<file path="src/rtl/product_acc_pkg.sv">
// Shared types and default sizing for the product accumulator slice.
// The optional saturating build is selected with the PRODUCT_ACC_SAT_EN macro.
package product_acc_pkg;

    typedef enum logic {ACCUM, HOLD} acc_state_t;

    localparam int PA_WIDTH     = 8;
    localparam int PA_LEN       = 4;
    localparam int PA_ACC_WIDTH = 18;

endpackage

</file>
<file path="src/rtl/product_accumulator_sat_adder.sv">
// ACC_WIDTH-wide adder that reports carry-out.
// With PRODUCT_ACC_SAT_EN defined the sum clamps to all ones on carry, otherwise it wraps.
module sat_adder
    import product_acc_pkg::*;
#(
    parameter int ACC_WIDTH = PA_ACC_WIDTH
) (
    input  logic [ACC_WIDTH-1:0] a_i,
    input  logic [ACC_WIDTH-1:0] b_i,
    output logic [ACC_WIDTH-1:0] sum_o,
    output logic                 carry_o
);

    logic [ACC_WIDTH:0] rawSum;

    assign rawSum  = {1'b0, a_i} + {1'b0, b_i};
    assign carry_o = rawSum[ACC_WIDTH];

`ifdef PRODUCT_ACC_SAT_EN
    // A clamped accumulator re-carries on any further non-zero add, so it stays clamped.
    assign sum_o = carry_o ? {ACC_WIDTH{1'b1}} : rawSum[ACC_WIDTH-1:0];
`else
    assign sum_o = rawSum[ACC_WIDTH-1:0];
`endif

endmodule

</file>
<file path="src/rtl/product_accumulator.sv">
// Sums groups of LEN products and presents each group sum on a valid/ready port.
// Saturating vs wrapping accumulation is chosen by PRODUCT_ACC_SAT_EN (see sat_adder).
module product_accumulator
    import product_acc_pkg::*;
#(
    parameter int WIDTH     = PA_WIDTH,
    parameter int LEN       = PA_LEN,
    parameter int ACC_WIDTH = PA_ACC_WIDTH
) (
    input  logic                 clk,
    input  logic                 rst_n,
    input  logic                 clear,
    input  logic                 in_valid,
    output logic                 in_ready,
    input  logic [2*WIDTH-1:0]   in_product,
    output logic                 out_valid,
    input  logic                 out_ready,
    output logic [ACC_WIDTH-1:0] out_sum,
    output logic                 out_overflow
);

    localparam int CNT_W = (LEN > 1) ? $clog2(LEN) : 1;
    localparam logic [CNT_W-1:0] LAST_CNT = CNT_W'(LEN - 1);

    acc_state_t           state_q, state_d;
    logic [ACC_WIDTH-1:0] acc_q, acc_d;
    logic [CNT_W-1:0]     cnt_q, cnt_d;
    logic                 ovf_q, ovf_d;
    logic                 outValid_q, outValid_d;
    logic [ACC_WIDTH-1:0] outSum_q, outSum_d;
    logic                 outOvf_q, outOvf_d;

    logic [ACC_WIDTH-1:0] prodExt;
    logic [ACC_WIDTH-1:0] addSum;
    logic                 addCarry;

    assign prodExt = ACC_WIDTH'(in_product);

    sat_adder #(
        .ACC_WIDTH(ACC_WIDTH)
    ) u_adder (
        .a_i    (acc_q),
        .b_i    (prodExt),
        .sum_o  (addSum),
        .carry_o(addCarry)
    );

    // Ready depends only on state so out_ready never reaches in_ready combinationally.
    assign in_ready     = (state_q == ACCUM);
    assign out_valid    = outValid_q;
    assign out_sum      = outSum_q;
    assign out_overflow = outOvf_q;

    always_comb begin
        state_d    = state_q;
        acc_d      = acc_q;
        cnt_d      = cnt_q;
        ovf_d      = ovf_q;
        outValid_d = outValid_q;
        outSum_d   = outSum_q;
        outOvf_d   = outOvf_q;
        if (clear) begin
            state_d    = ACCUM;
            acc_d      = '0;
            cnt_d      = '0;
            ovf_d      = 1'b0;
            outValid_d = 1'b0;
            outSum_d   = '0;
            outOvf_d   = 1'b0;
        end else begin
            case (state_q)
                ACCUM: begin
                    if (in_valid) begin
                        if (cnt_q == LAST_CNT) begin
                            outSum_d   = addSum;
                            outOvf_d   = ovf_q | addCarry;
                            outValid_d = 1'b1;
                            acc_d      = '0;
                            cnt_d      = '0;
                            ovf_d      = 1'b0;
                            state_d    = HOLD;
                        end else begin
                            acc_d = addSum;
                            cnt_d = cnt_q + 1'b1;
                            ovf_d = ovf_q | addCarry;
                        end
                    end
                end
                HOLD: begin
                    if (out_ready) begin
                        outValid_d = 1'b0;
                        state_d    = ACCUM;
                    end
                end
                default: state_d = ACCUM;
            endcase
        end
    end

    always_ff @(posedge clk or negedge rst_n) begin
        if (!rst_n) begin
            state_q    <= ACCUM;
            acc_q      <= '0;
            cnt_q      <= '0;
            ovf_q      <= 1'b0;
            outValid_q <= 1'b0;
            outSum_q   <= '0;
            outOvf_q   <= 1'b0;
        end else begin
            state_q    <= state_d;
            acc_q      <= acc_d;
            cnt_q      <= cnt_d;
            ovf_q      <= ovf_d;
            outValid_q <= outValid_d;
            outSum_q   <= outSum_d;
            outOvf_q   <= outOvf_d;
        end
    end

endmodule
</file>
<file path="config.mk">
export PLATFORM = ihp-sg13g2
export DESIGN_NAME = product_accumulator
export DESIGN_NICKNAME = d
export VERILOG_FILES = /design/src/rtl/product_acc_pkg.sv /design/src/rtl/product_accumulator_sat_adder.sv /design/src/rtl/product_accumulator.sv
export SDC_FILE = /design/constraint.sdc
export NUM_CORES = 1
export LEC_CHECK = 0
export BUFFER_PORTS_ARGS = -buffer_cell sg13g2_buf_2
export CAP_MARGIN = 20
export CORE_ASPECT_RATIO = 1.75
export CORE_UTILIZATION = 35
export CTS_CLUSTER_SIZE = 8
export DETAILED_ROUTE_END_ITERATION = 10
export PLACE_DENSITY = 0.54
export SYNTH_ARGS = -nofsm -noshare
export SYNTH_HDL_FRONTEND = slang
export SYNTH_HIERARCHICAL = 1
export SYNTH_SLANG_ARGS = --single-unit
</file>
<file path="constraint.sdc">
create_clock -name clk -period 3.6 [get_ports clk]
set_input_delay 0.9 -clock clk [delete_from_list [all_inputs] [get_ports clk]]
set_output_delay 0.9 -clock clk [all_outputs]
set_load 0.01 [all_outputs]
</file>
# ---- Word-level counts from Yosys, hierarchy flattened
# Index checks and enable logic that the tools add are counted.
dict set report op_classes {
  reduce_logical 5
  n_bitwise 2
  n_addsub 2
  n_eq_ne 5
  muxes 30
}
# op n
set op_table {}
lappend op_table {{2-to-1 mux 18 bit} 8}
lappend op_table {{adder 18 x 16 -> 19 bit} 1}
lappend op_table {{2-to-1 mux 1 bit} 16}
lappend op_table {{2-to-1 mux 2 bit} 4}
lappend op_table {{!= test 3 bit (second input constant)} 2}
lappend op_table {{AND reduction 3 bit} 2}
lappend op_table {{case mux 1 bit (2 select lines)} 2}
lappend op_table {{nonzero test 2 bit} 2}
lappend op_table {{!= test 3 x 2 -> 1 bit (second input constant)} 1}
lappend op_table {{adder 2 x 1 -> 2 bit (second input constant)} 1}
lappend op_table {{== test 2 bit (second input constant)} 1}
lappend op_table {{!= test 2 bit (second input constant)} 1}
lappend op_table {{AND reduction 2 bit} 1}
lappend op_table {{NOT 1 bit} 1}
lappend op_table {{OR 1 bit} 1}
dict set report totals {
  output_inout_bits 21
  regBits 42
}

# ---- Logic depth before layout (Yosys ltp)
# Gate-level depths: netlist of run 1.
dict set report logic_depth {
  word_depth 6
  mapped_depth 13
  depth_no_buf 13
}

# ---- By module
# Netlist of run 1, hierarchy kept.
# module cells_per_inst instances area_per_inst_um2
set by_module_without_submodules {}
lappend by_module_without_submodules {product_accumulator 189 1 3431.0}
lappend by_module_without_submodules {sat_adder 139 1 1478.5}

# ---- Worst setup path before layout of run 1
# Ideal clock, no wire load.
dict set report synth_timing {
  path_kind {input -> register}
  start {input port in_product[0]}
  end {register outSum_q[17] (netlist: out_sum[17])}
  path_stages 13
  n_path_buf 0
  path_slack_ns 1.136
  arrival_time_ns 2.347
  cell_sequence {a22oi_1 -> o21ai_1 -> nand4_1 -> a21oi_2 -> o21ai_1 -> a22oi_1 -> nor2_2 -> a221oi_1 -> nor3_2 -> xnor2_1 -> inv_1 -> nor4_1 -> a21o_1}
}
dict set report synth_via {
  elab_chain_len 5
}
# element line_no
set synth_rtl {}
lappend synth_rtl {{start, declared} product_accumulator.sv:15} ;# input logic [2*WIDTH-1:0] in_product,
lappend synth_rtl {{adder 18 x 16 -> 19 bit} product_accumulator_sat_adder.sv:16} ;# assign rawSum = {1'b0, a_i} + {1'b0, b_i};
lappend synth_rtl {{via addSum[17]} product_accumulator.sv:34} ;# logic [ACC_WIDTH-1:0] addSum;
lappend synth_rtl {{2-to-1 mux 18 bit} product_accumulator.sv:74} ;# if (cnt_q == LAST_CNT) begin
lappend synth_rtl {{2-to-1 mux 18 bit} product_accumulator.sv:73} ;# if (in_valid) begin
lappend synth_rtl {{2-to-1 mux 18 bit} product_accumulator.sv:71} ;# case (state_q)
lappend synth_rtl {{2-to-1 mux 18 bit} product_accumulator.sv:62} ;# if (clear) begin
lappend synth_rtl {{end signal, assigned} product_accumulator.sv:115} ;# outSum_q <= outSum_d;
lappend synth_rtl {{end, declared} product_accumulator.sv:30} ;# logic [ACC_WIDTH-1:0] outSum_q, outSum_d;
# The timed path passes the listed nets, and every way through them passes these cells. The select of a mux whose other input is x is not followed.
# A chain may end at the register's enable or synchronous reset.

# ---- Final worst setup path of run 1
# Ends and elaborated chain as after synthesis.

==> qor.yml, run 1 <==
worst_pin_slew_ps: 301
crit_fanout: 6
cts.sinks: 42
syn_to_final_growth_pct: 14.5
hold_ws_ps: 283
metal3_length_mm: 3.19
dr.pass1.iters: 6
hp-class: "register to register"
vias_per_cell: 5.89
ys_seq_area_share_pct: 41.9
worstSetupPathType: "primary input to register"
core.rowCount: 41
synthCells: 328
numPortBuffers: 41
maxSlewViolCount: 0
ys_seq_elements: 42
clock.fmax_mhz: 370
grt-ovfl-total: 0
tap_cells: 0
min_path_cells: 2
ys_warn_count: 4
ys.flop_type: "dfrbpq_1"
drive_gt1_share_pct: 13.8
place.gp.congestion: 0.469
relSlewSlack_pct: 88.0
ir_drop_uv: 1830
fanout_violations: 0
diodes: 0
layout.nets: 417
worstPathCellList: "buf_2 -> a22oi_1 -> o21ai_1 -> nand4_1 -> a21oi_1 -> o21ai_1 -> a22oi_1 -> nor2_2 -> a221oi_1 -> nor3_2 -> xnor2_1 -> inv_1 -> nor4_1 -> a21o_1"
grtUsagemetal3_pct: 6.93
grt_util_metal2_pct: 17.6
hp-start: "ovf_q$_DFFE_PN0P_"
start_util_pct: 35.7
syn_avg_cell_area_sq_um: 15.0
cts_buffer_depth: 2
syn_area_sq_um: 4910
metal4_usage_pct: 0.119
dp_hpwl_mm: 7.59
fp.dieH_um: 192
cts_tree: "built"
dieArea_sq_um: 23900
clkLatencyLatePin_ps: 180
grt_max_degree: 9
wl_metal4_um: 182
root_buffer: "buf_8"
yosysTopAreaCell: "dfrbpq_1"
drc: 0
status: "complete, no violations"
fin_crit_sh_pct: 75.1
tns_ps: 0
wirelength_mm: 9.46
grt_usage_pct: 5.80
cts_made_buffers: 9
fin_skew_ps: 4.22
setup_viol: 0
cts_resized: 0
grt_pass1_vias: 2368
drv_cap: 0
first_iter_violations: 110
synth_top_area_share_pct: 41.9
ioPinCount: 42
worstPathArrival_ps: 2770
h-tree-depth: 3
ant_nets: 0
p_leak_nw: 524
power_density_nw_per_um2: 219
r2r_cells: 13
fin_crit_ps: 2700
antenna_found_initial: 0
whs_endpoint: "ovf_q$_DFFE_PN0P_"
grt_busiest_layer: "Metal2"
cp.required_ps: 3660
ctsHoldBuffers: 0
reg2reg_to: "out_sum[17]$_DFFE_PN0P_"
endpoint_kind: "register"
clk_pin_slew_worst_paths_ps: 30
start_kind: "primary input"
yosysUniqueCellTypes: 29
rsz0062_at_grt: "no"
worst_path_max_delay_cell: "o21ai_1"
dr_total_vias: 2355
synth_area_leaders: "dfrbpq_1 42%, a21o_1 12%, xnor2_1 6.8%, inv_1 4.9%, nor4_1 4.2%"
wl_per_cell_um: 23.6
r2r_slack_ps: 1450
hold_viol_final: 0
reg2reg_from: "acc_q[1]$_DFFE_PN0P_"
wirelength_metal2_mm: 6.08
grt_pass1_wl_mm: 15.4
core_area_sq_um: 13800
post-cts-setup-buffers: 0
max_stage_delay_ps: 280
die_w_um: 125
## critical path, delay by kind of cell
family | cells | cell delay [ps]
XOR/XNOR | 1 | 110
buffers and inverters | 2 | 120
AND/OR/NAND/NOR | 4 | 640
AO/OA/AOI/OAI | 7 | 990
## cell type report
class | instances | area, sq um
fill | 905 | 8140
multi-input combinational | 227 | 2480
sequential | 42 | 2060
timing repair buffer | 64 | 539
inverter | 44 | 240
clock buffer | 9 | 212
tie | 8 | 58.1
clock inverter | 6 | 32.7
## metal layers
metal	vias to the layer above	part of all wire (%)
Metal3	31	34
Metal1	1282	-
Metal2	1042	64
Metal4	0	1.9
Metal5	-	0
## cell usage in the layout, fill, tap and decap left out, types with 4 or more instances in the layout
master,instances
nor2b_1,5
inv_1,50
a221oi_1,6
tielo,8
and2_1,5
dfrbpq_1,42
a21oi_1,11
nor4_1,19
or2_1,4
xor2_1,14
xnor2_1,23
nor3_1,19
nor2_1,17
o21ai_1,14
buf_8,9
buf_1,23
a22oi_1,7
buf_2,41
nand2_1,22
a21o_1,46
## registers in the layout, indices dropped and copies added (netlist names)
| register | count |
|---|---|
| state_q | 1 |
| out_overflow | 1 |
| acc_q | 18 |
| ovf_q | 1 |
| out_valid | 1 |
| out_sum | 18 |
| cnt_q | 2 |
## synthesized netlist by cell type, types with 2 or more instances
master,count
nand4_1,2
nand3b_1,3
xnor2_1,23
buf_1,11
a221oi_1,6
buf_2,2
or2_1,4
inv_1,44
o21ai_1,14
nor3_2,2
nand2_1,22
nor4_1,19
a22oi_1,7
a21oi_1,11
nor3_1,19
a21o_1,46
nor2_1,17
dfrbpq_1,42
xor2_1,14
nor2b_1,5
nand3_1,3
and2_1,5
## how the worst max path moves through the flow
stage	startpoint	cells after the start	to	slack [ps]
after floorplan	in_product[0]	13	out_sum[17]$_DFFE_PN0P_	1140
after global placement	in_product[0]	14	out_sum[17]$_DFFE_PN0P_	820
after detailed placement	in_product[0]	14	out_sum[17]$_DFFE_PN0P_	740
after CTS	in_product[0]	14	out_sum[17]$_DFFE_PN0P_	920
after global routing	in_product[0]	14	out_sum[17]$_DFFE_PN0P_	690
final	in_product[0]	14	out_sum[17]$_DFFE_PN0P_	900
## power by group
group / switching (mW) / total, mW / internal (mW)
clock: 0.130 / 0.319 / 0.189
sequential: 0.0267 / 0.702 / 0.675
combinational: 0.122 / 0.212 / 0.0905
total: 0.278 / 1.23 / 0.954
## cells by family after synthesis
group                  after synthesis  synth area share [%]
AO/OA/AOI/OAI                       85                  20.1
XOR/XNOR                            37                  10.9
buffers and inverters               58                  7.35
flip-flops                          42                  41.9
other                                1                 0.148
AND/OR/NAND/NOR                    105                  19.5
## per-stage QoR
| step | utilization, % | power, mW | cells | setup slack (ps) | instance area [sq um] |
|---|---|---|---|---|---|
| CTS | 40.9 | 1.25 | 400 | 925 | 5620 |
| global placement | 39.1 | 0.919 | 385 | 820 | 5380 |
| finish | 40.9 | 1.23 | 400 | 896 | 5620 |
| detailed placement | 39.1 | 0.922 | 385 | 738 | 5380 |
| global route | 40.9 | 1.30 | 400 | 691 | 5620 |
| floorplan | - | 0.856 | 335 | 1140 | 4960 |
(Power assumes the default switching activity.)
==> run 2: changes to the inputs <==
==> constraint.sdc (replaced) <==
create_clock -name clk -period 2.5 [get_ports clk]
set_input_delay 0.625 -clock clk [delete_from_list [all_inputs] [get_ports clk]]
set_output_delay 0.625 -clock clk [all_outputs]
set_load 0.01 [all_outputs]
==> run 2 against run 1 <==
Compared with the run above: power rose by 45%; register-to-register slack lost 950 ps; clock-buffer cell count unchanged; setup slack got worse by 680 ps; critical path type unchanged; largest power group unchanged; highest routed layer unchanged.
==> qor.yml, run 2 (synthesized netlist as in run 1, its figures left out) <==
status: "complete, no violations"
maxSlewViolCount: 0
wirelength_metal2_mm: 6.16
ir_drop_uv: 2540
grt_max_degree: 9
fin_skew_ps: 6.63
hold_viol_final: 0
tap_cells: 0
root_buffer: "buf_8"
wirelength_mm: 9.63
drv_cap: 0
start_kind: "primary input"
cts.sinks: 42
core.rowCount: 41
drive_gt1_share_pct: 14.0
mostFrequentLayoutCells: "50 x inv_1, 46 x a21o_1, 42 x dfrbpq_1, 42 x buf_2, 28 x buf_1"
grt-ovfl-total: 0
dr.pass1.iters: 4
multi_input_area_sq_um: 2480
hold_ws_ps: 287
vias_per_cell: 5.84
clock.fmax_mhz: 437
grt_pass1_wl_mm: 15.7
start_util_pct: 35.7
finalPower_mw: 1.79
fillCellCount: 920
dp_slack_ps: -8.49
cp.required_ps: 2560
dr_total_vias: 2376
hp-class: "register to register"
layoutNonFillerInstCount: 407
tns_ps: 0
dp_hpwl_mm: 7.91
ant_nets: 0
dieArea_sq_um: 23900
layout.nets: 424
first_iter_violations: 102
grt_pass1_vias: 2467
grt_usage_pct: 5.94
cts_tree: "built"
ctsHoldBuffers: 0
wl_metal4_um: 114
clk_pin_slew_worst_paths_ps: 30
syn_to_final_growth_pct: 15.7
ff_latch_area_sq_um: 2060
die_w_um: 125
power_density_nw_per_um2: 314
metal3_length_mm: 3.36
rsz0062_at_grt: "no"
h-tree-depth: 3
antenna_found_initial: 0
diodes: 0
ioPinCount: 42
drc: 0
worst_pin_slew_ps: 260
endpoint_kind: "register"
numPortBuffers: 41
fin_crit_sh_pct: 91.5
setup_viol: 0
cts_buffer_depth: 2
numPlacedInstances: 391
worstPathArrival_ps: 2340
crit_fanout: 7
p_leak_nw: 518
cts_made_buffers: 9
mostFrequentLayoutCell: "inv_1"
core_area_sq_um: 13800
fp.dieH_um: 192
worstSetupPathType: "primary input to register"
setup_slack_ps: 214
fin_crit_ps: 2290
wl_per_cell_um: 23.7
fanout_violations: 0
relSlewSlack_pct: 89.6
clkLatencyLatePin_ps: 180
place.gp.congestion: 0.467
[run 2: cell count changes in the layout (fill, tap and decap cells not counted)]
cell,change
buf_4,+1
buf_1,+5
buf_2,+1
[run 2: layout make-up]
class	instances	area share, %
clock inverter	6	0.575
timing repair buffer	71	10.5
inverter	44	4.21
multi-input combinational	227	43.7
clock buffer	9	3.74
tie	8	1.02
sequential	42	36.2
[run 2: worst paths after layout]
path / from / endpoint / slack [ps] / depth (start not counted)
min: ovf_q$_DFFE_PN0P_ / ovf_q$_DFFE_PN0P_ / 290 / 2
max reg2reg: acc_q[7]$_DFFE_PN0P_ / out_sum[16]$_DFFE_PN0P_ / 500 / 13
max in group asynchronous: rst_n / out_sum[11]$_DFFE_PN0P_ / 1260 / 3
min in group asynchronous: rst_n / out_sum[3]$_DFFE_PN0P_ / 690 / 1
max: in_product[7] / out_sum[16]$_DFFE_PN0P_ / 210 / 14
min reg2reg: ovf_q$_DFFE_PN0P_ / ovf_q$_DFFE_PN0P_ / 290 / 2
[run 2: per-layer routing]
metal / GRT usage, % / vias up / part of all wire [%]
Metal1: - / 1301 / -
Metal2: 18.0 / 1055 / 64
Metal3: 7.24 / 20 / 35
Metal4: 0 / 0 / 1.2
Metal5: 0 / - / 0
[run 2: repair_timing]
item,CTS,global route
setup buffers,0,1
endpoints found under the hold margin,0,0
endpoints found under the setup margin,0,1
resized for setup,0,0
[run 2: where the power goes]
group | switching [mW] | internal (mW) | total (mW)
sequential | 0.0379 | 0.972 | 1.01
clock | 0.188 | 0.272 | 0.460
combinational | 0.181 | 0.135 | 0.317
total | 0.407 | 1.38 | 1.79
[run 2: stage by stage]
stage / util, % / instance area [sq um]
2_1_floorplan: - / 4960
3_3_place_gp: 39.4 / 5420
3_5_place_dp: 39.4 / 5420
4_1_cts: 41.2 / 5670
5_1_grt: 41.3 / 5680
6_report: 41.3 / 5680
[run 2: worst max-delay path, cell delays in order]
cell      delay (ps)
buf_2             90
a221oi_1         250
nand3b_1         130
a21oi_1          100
a221oi_1          70
o21ai_1           90
a22oi_1          130
nand3b_1         180
a21o_1           140
a22oi_1          120
xnor2_1          130
inv_1             50
nor4_1           150
a21o_1           100
==> run 3: changes to the inputs <==
--- a/config.mk
+++ b/config.mk
@@ -11,6 +11,7 @@
 export CORE_UTILIZATION = 35
 export CTS_CLUSTER_SIZE = 8
 export DETAILED_ROUTE_END_ITERATION = 10
+export GPL_TIMING_DRIVEN = 0
 export PLACE_DENSITY = 0.54
 export SYNTH_ARGS = -nofsm -noshare
 export SYNTH_HDL_FRONTEND = slang
==> run 3 against run 2 <==
Compared with the run above: routed wire length increased by 6.2%; register-to-register slack got worse by 50 ps; clock-buffer cell count unchanged; first-iteration DRC count increased by 6.9%; sequential share of layout area decreased by 0.62 points; die area unchanged; clock power decreased by 1%; cell count increased by 2.9%; sequential power about the same; critical path depth increased by 2; via count increased by 2.8%; maximum frequency decreased by 2.3%; critical path type unchanged; largest cell class unchanged.
==> qor.yml, run 3 (synthesized netlist as in run 1, its figures left out) <==
post-route-util_pct: 42.0
drv_cap: 0
tns_ps: 0
maxSlewViolCount: 0
setup_viol: 0
power_density_nw_per_um2: 310
p_leak_nw: 513
worstSetupPathType: "primary input to register"
layout.nets: 436
cts.sinks: 42
h-tree-depth: 3
wirelength_mm: 10.2
start_kind: "primary input"
status: "complete, no violations"
mostFrequentLayoutCell: "inv_1"
hp-start: "ovf_q$_DFFE_PN0P_"
ioPinCount: 42
core_area_sq_um: 13800
finalPower_mw: 1.79
clock.fmax_mhz: 427
p_comb_share_pct: 18.2
cts_tree: "built"
fin_skew_ps: 3.64
power.switching_mw: 0.405
hold_viol_final: 0
dp_hpwl_mm: 8.07
drive_gt1_share_pct: 14.1
ant_nets: 0
clockPowerShare_pct: 25.4
diodes: 0
start_util_pct: 35.7
numPortBuffers: 40
cts_resized: 0
fin_crit_ps: 2340
die_w_um: 125
grt_pass1_wl_mm: 16.3
vias_per_cell: 5.83
numPlacedInstances: 396
cts_made_buffers: 9
p_int_mw: 1.39
clk_pin_slew_worst_paths_ps: 30
crit_start: "in_product[0]"
clkLatencyLatePin_ps: 170
dr.pass1.iters: 4
dr_total_vias: 2442
relSlewSlack_pct: 84.8
ctsHoldBuffers: 0
place.gp.congestion: 0.468
wl_per_cell_um: 24.4
first_iter_violations: 109
power_switching_share_pct: 22.6
fp.dieH_um: 192
worstPathArrival_ps: 2390
mostFrequentLayoutCells: "50 x inv_1, 46 x a21o_1, 44 x buf_2"
fin_crit_sh_pct: 93.6
syn_to_final_growth_pct: 17.8
cp.required_ps: 2550
drc: 0
antenna_found_initial: 0
dieArea_sq_um: 23900
fanout_violations: 0
hp-class: "register to register"
layoutNonFillerInstCount: 419
root_buffer: "buf_8"
grt-ovfl-total: 0
crit_fanout: 4
grt_max_degree: 9
worst_pin_slew_ps: 382
endpoint_kind: "register"
tap_cells: 0
core.rowCount: 41
ir_drop_uv: 2010
seq_power_share_pct: 56.5
reg2reg_from: "acc_q[0]$_DFFE_PN0P_"
cts_buffer_depth: 2
grt_pass1_vias: 2488
grt_usage_pct: 6.14
run 3: what timing repair did:
item                       CTS  global route
setup buffers                0             8
hold endpoints to repair     0             0
setup endpoints to repair    0             5
run 3: cell type report:
type / instances / area (sq um)
Buffer: 14 / 122
Timing Repair Buffer: 69 / 577
Sequential cell: 42 / 2060
Fill cell: 913 / 7980
Clock buffer: 9 / 212
Multi-Input combinational cell: 227 / 2480
Inverter: 44 / 240
Clock inverter: 6 / 32.7
Tie cell: 8 / 58.1
run 3: per-layer routing:
metal   track usage (%)  vias up  routed length [um]
Metal5                0        -                   0
Metal4                0        0                 195
Metal3             7.95       41                3750
Metal2             18.0     1079                6290
Metal1                -     1322                   -
run 3: critical path, stage by stage:
cell and delay (ps):
buf_2 80, a22oi_1 100, o21ai_1 200, nand4_1 150, buf_2 120, a21oi_2 80
o21ai_1 120, a22oi_1 150, nor2_2 80, buf_1 90, nor2_1 60, o21ai_1 80
xnor2_1 160, inv_1 60, nor4_1 150, a21o_1 100
run 3: worst paths after layout:
check | depth (start not counted) | slack (ps) | end
max in group asynchronous | 4 | 1260 | out_sum[2]$_DFFE_PN0P_
worst min register to register | 2 | 290 | ovf_q$_DFFE_PN0P_
worst max-delay path | 16 | 160 | out_sum[14]$_DFFE_PN0P_
min in group asynchronous | 2 | 770 | acc_q[9]$_DFFE_PN0P_
worst max register to register | 15 | 450 | out_sum[14]$_DFFE_PN0P_
worst min-delay path | 2 | 290 | ovf_q$_DFFE_PN0P_
run 3: per-stage QoR:
stage | hold WS (ps) | area, sq um | worst slack [ps]
floorplan | 262 | 4960 | 311
global route | 301 | 5780 | -14.5
CTS | 288 | 5720 | 55.9
global placement | 271 | 5320 | -104
finish | 288 | 5780 | 161
detailed placement | 279 | 5480 | -116
run 3: power groups by stage:
stage	clock, mW	combinational (mW)	sequential [mW]
after CTS	0.466	0.317	1.01
after global routing	0.497	0.366	1.02
final	0.454	0.326	1.01
after floorplan	0	0.222	1.01
after global placement	0	0.302	1.02
after detailed placement	0	0.316	1.02
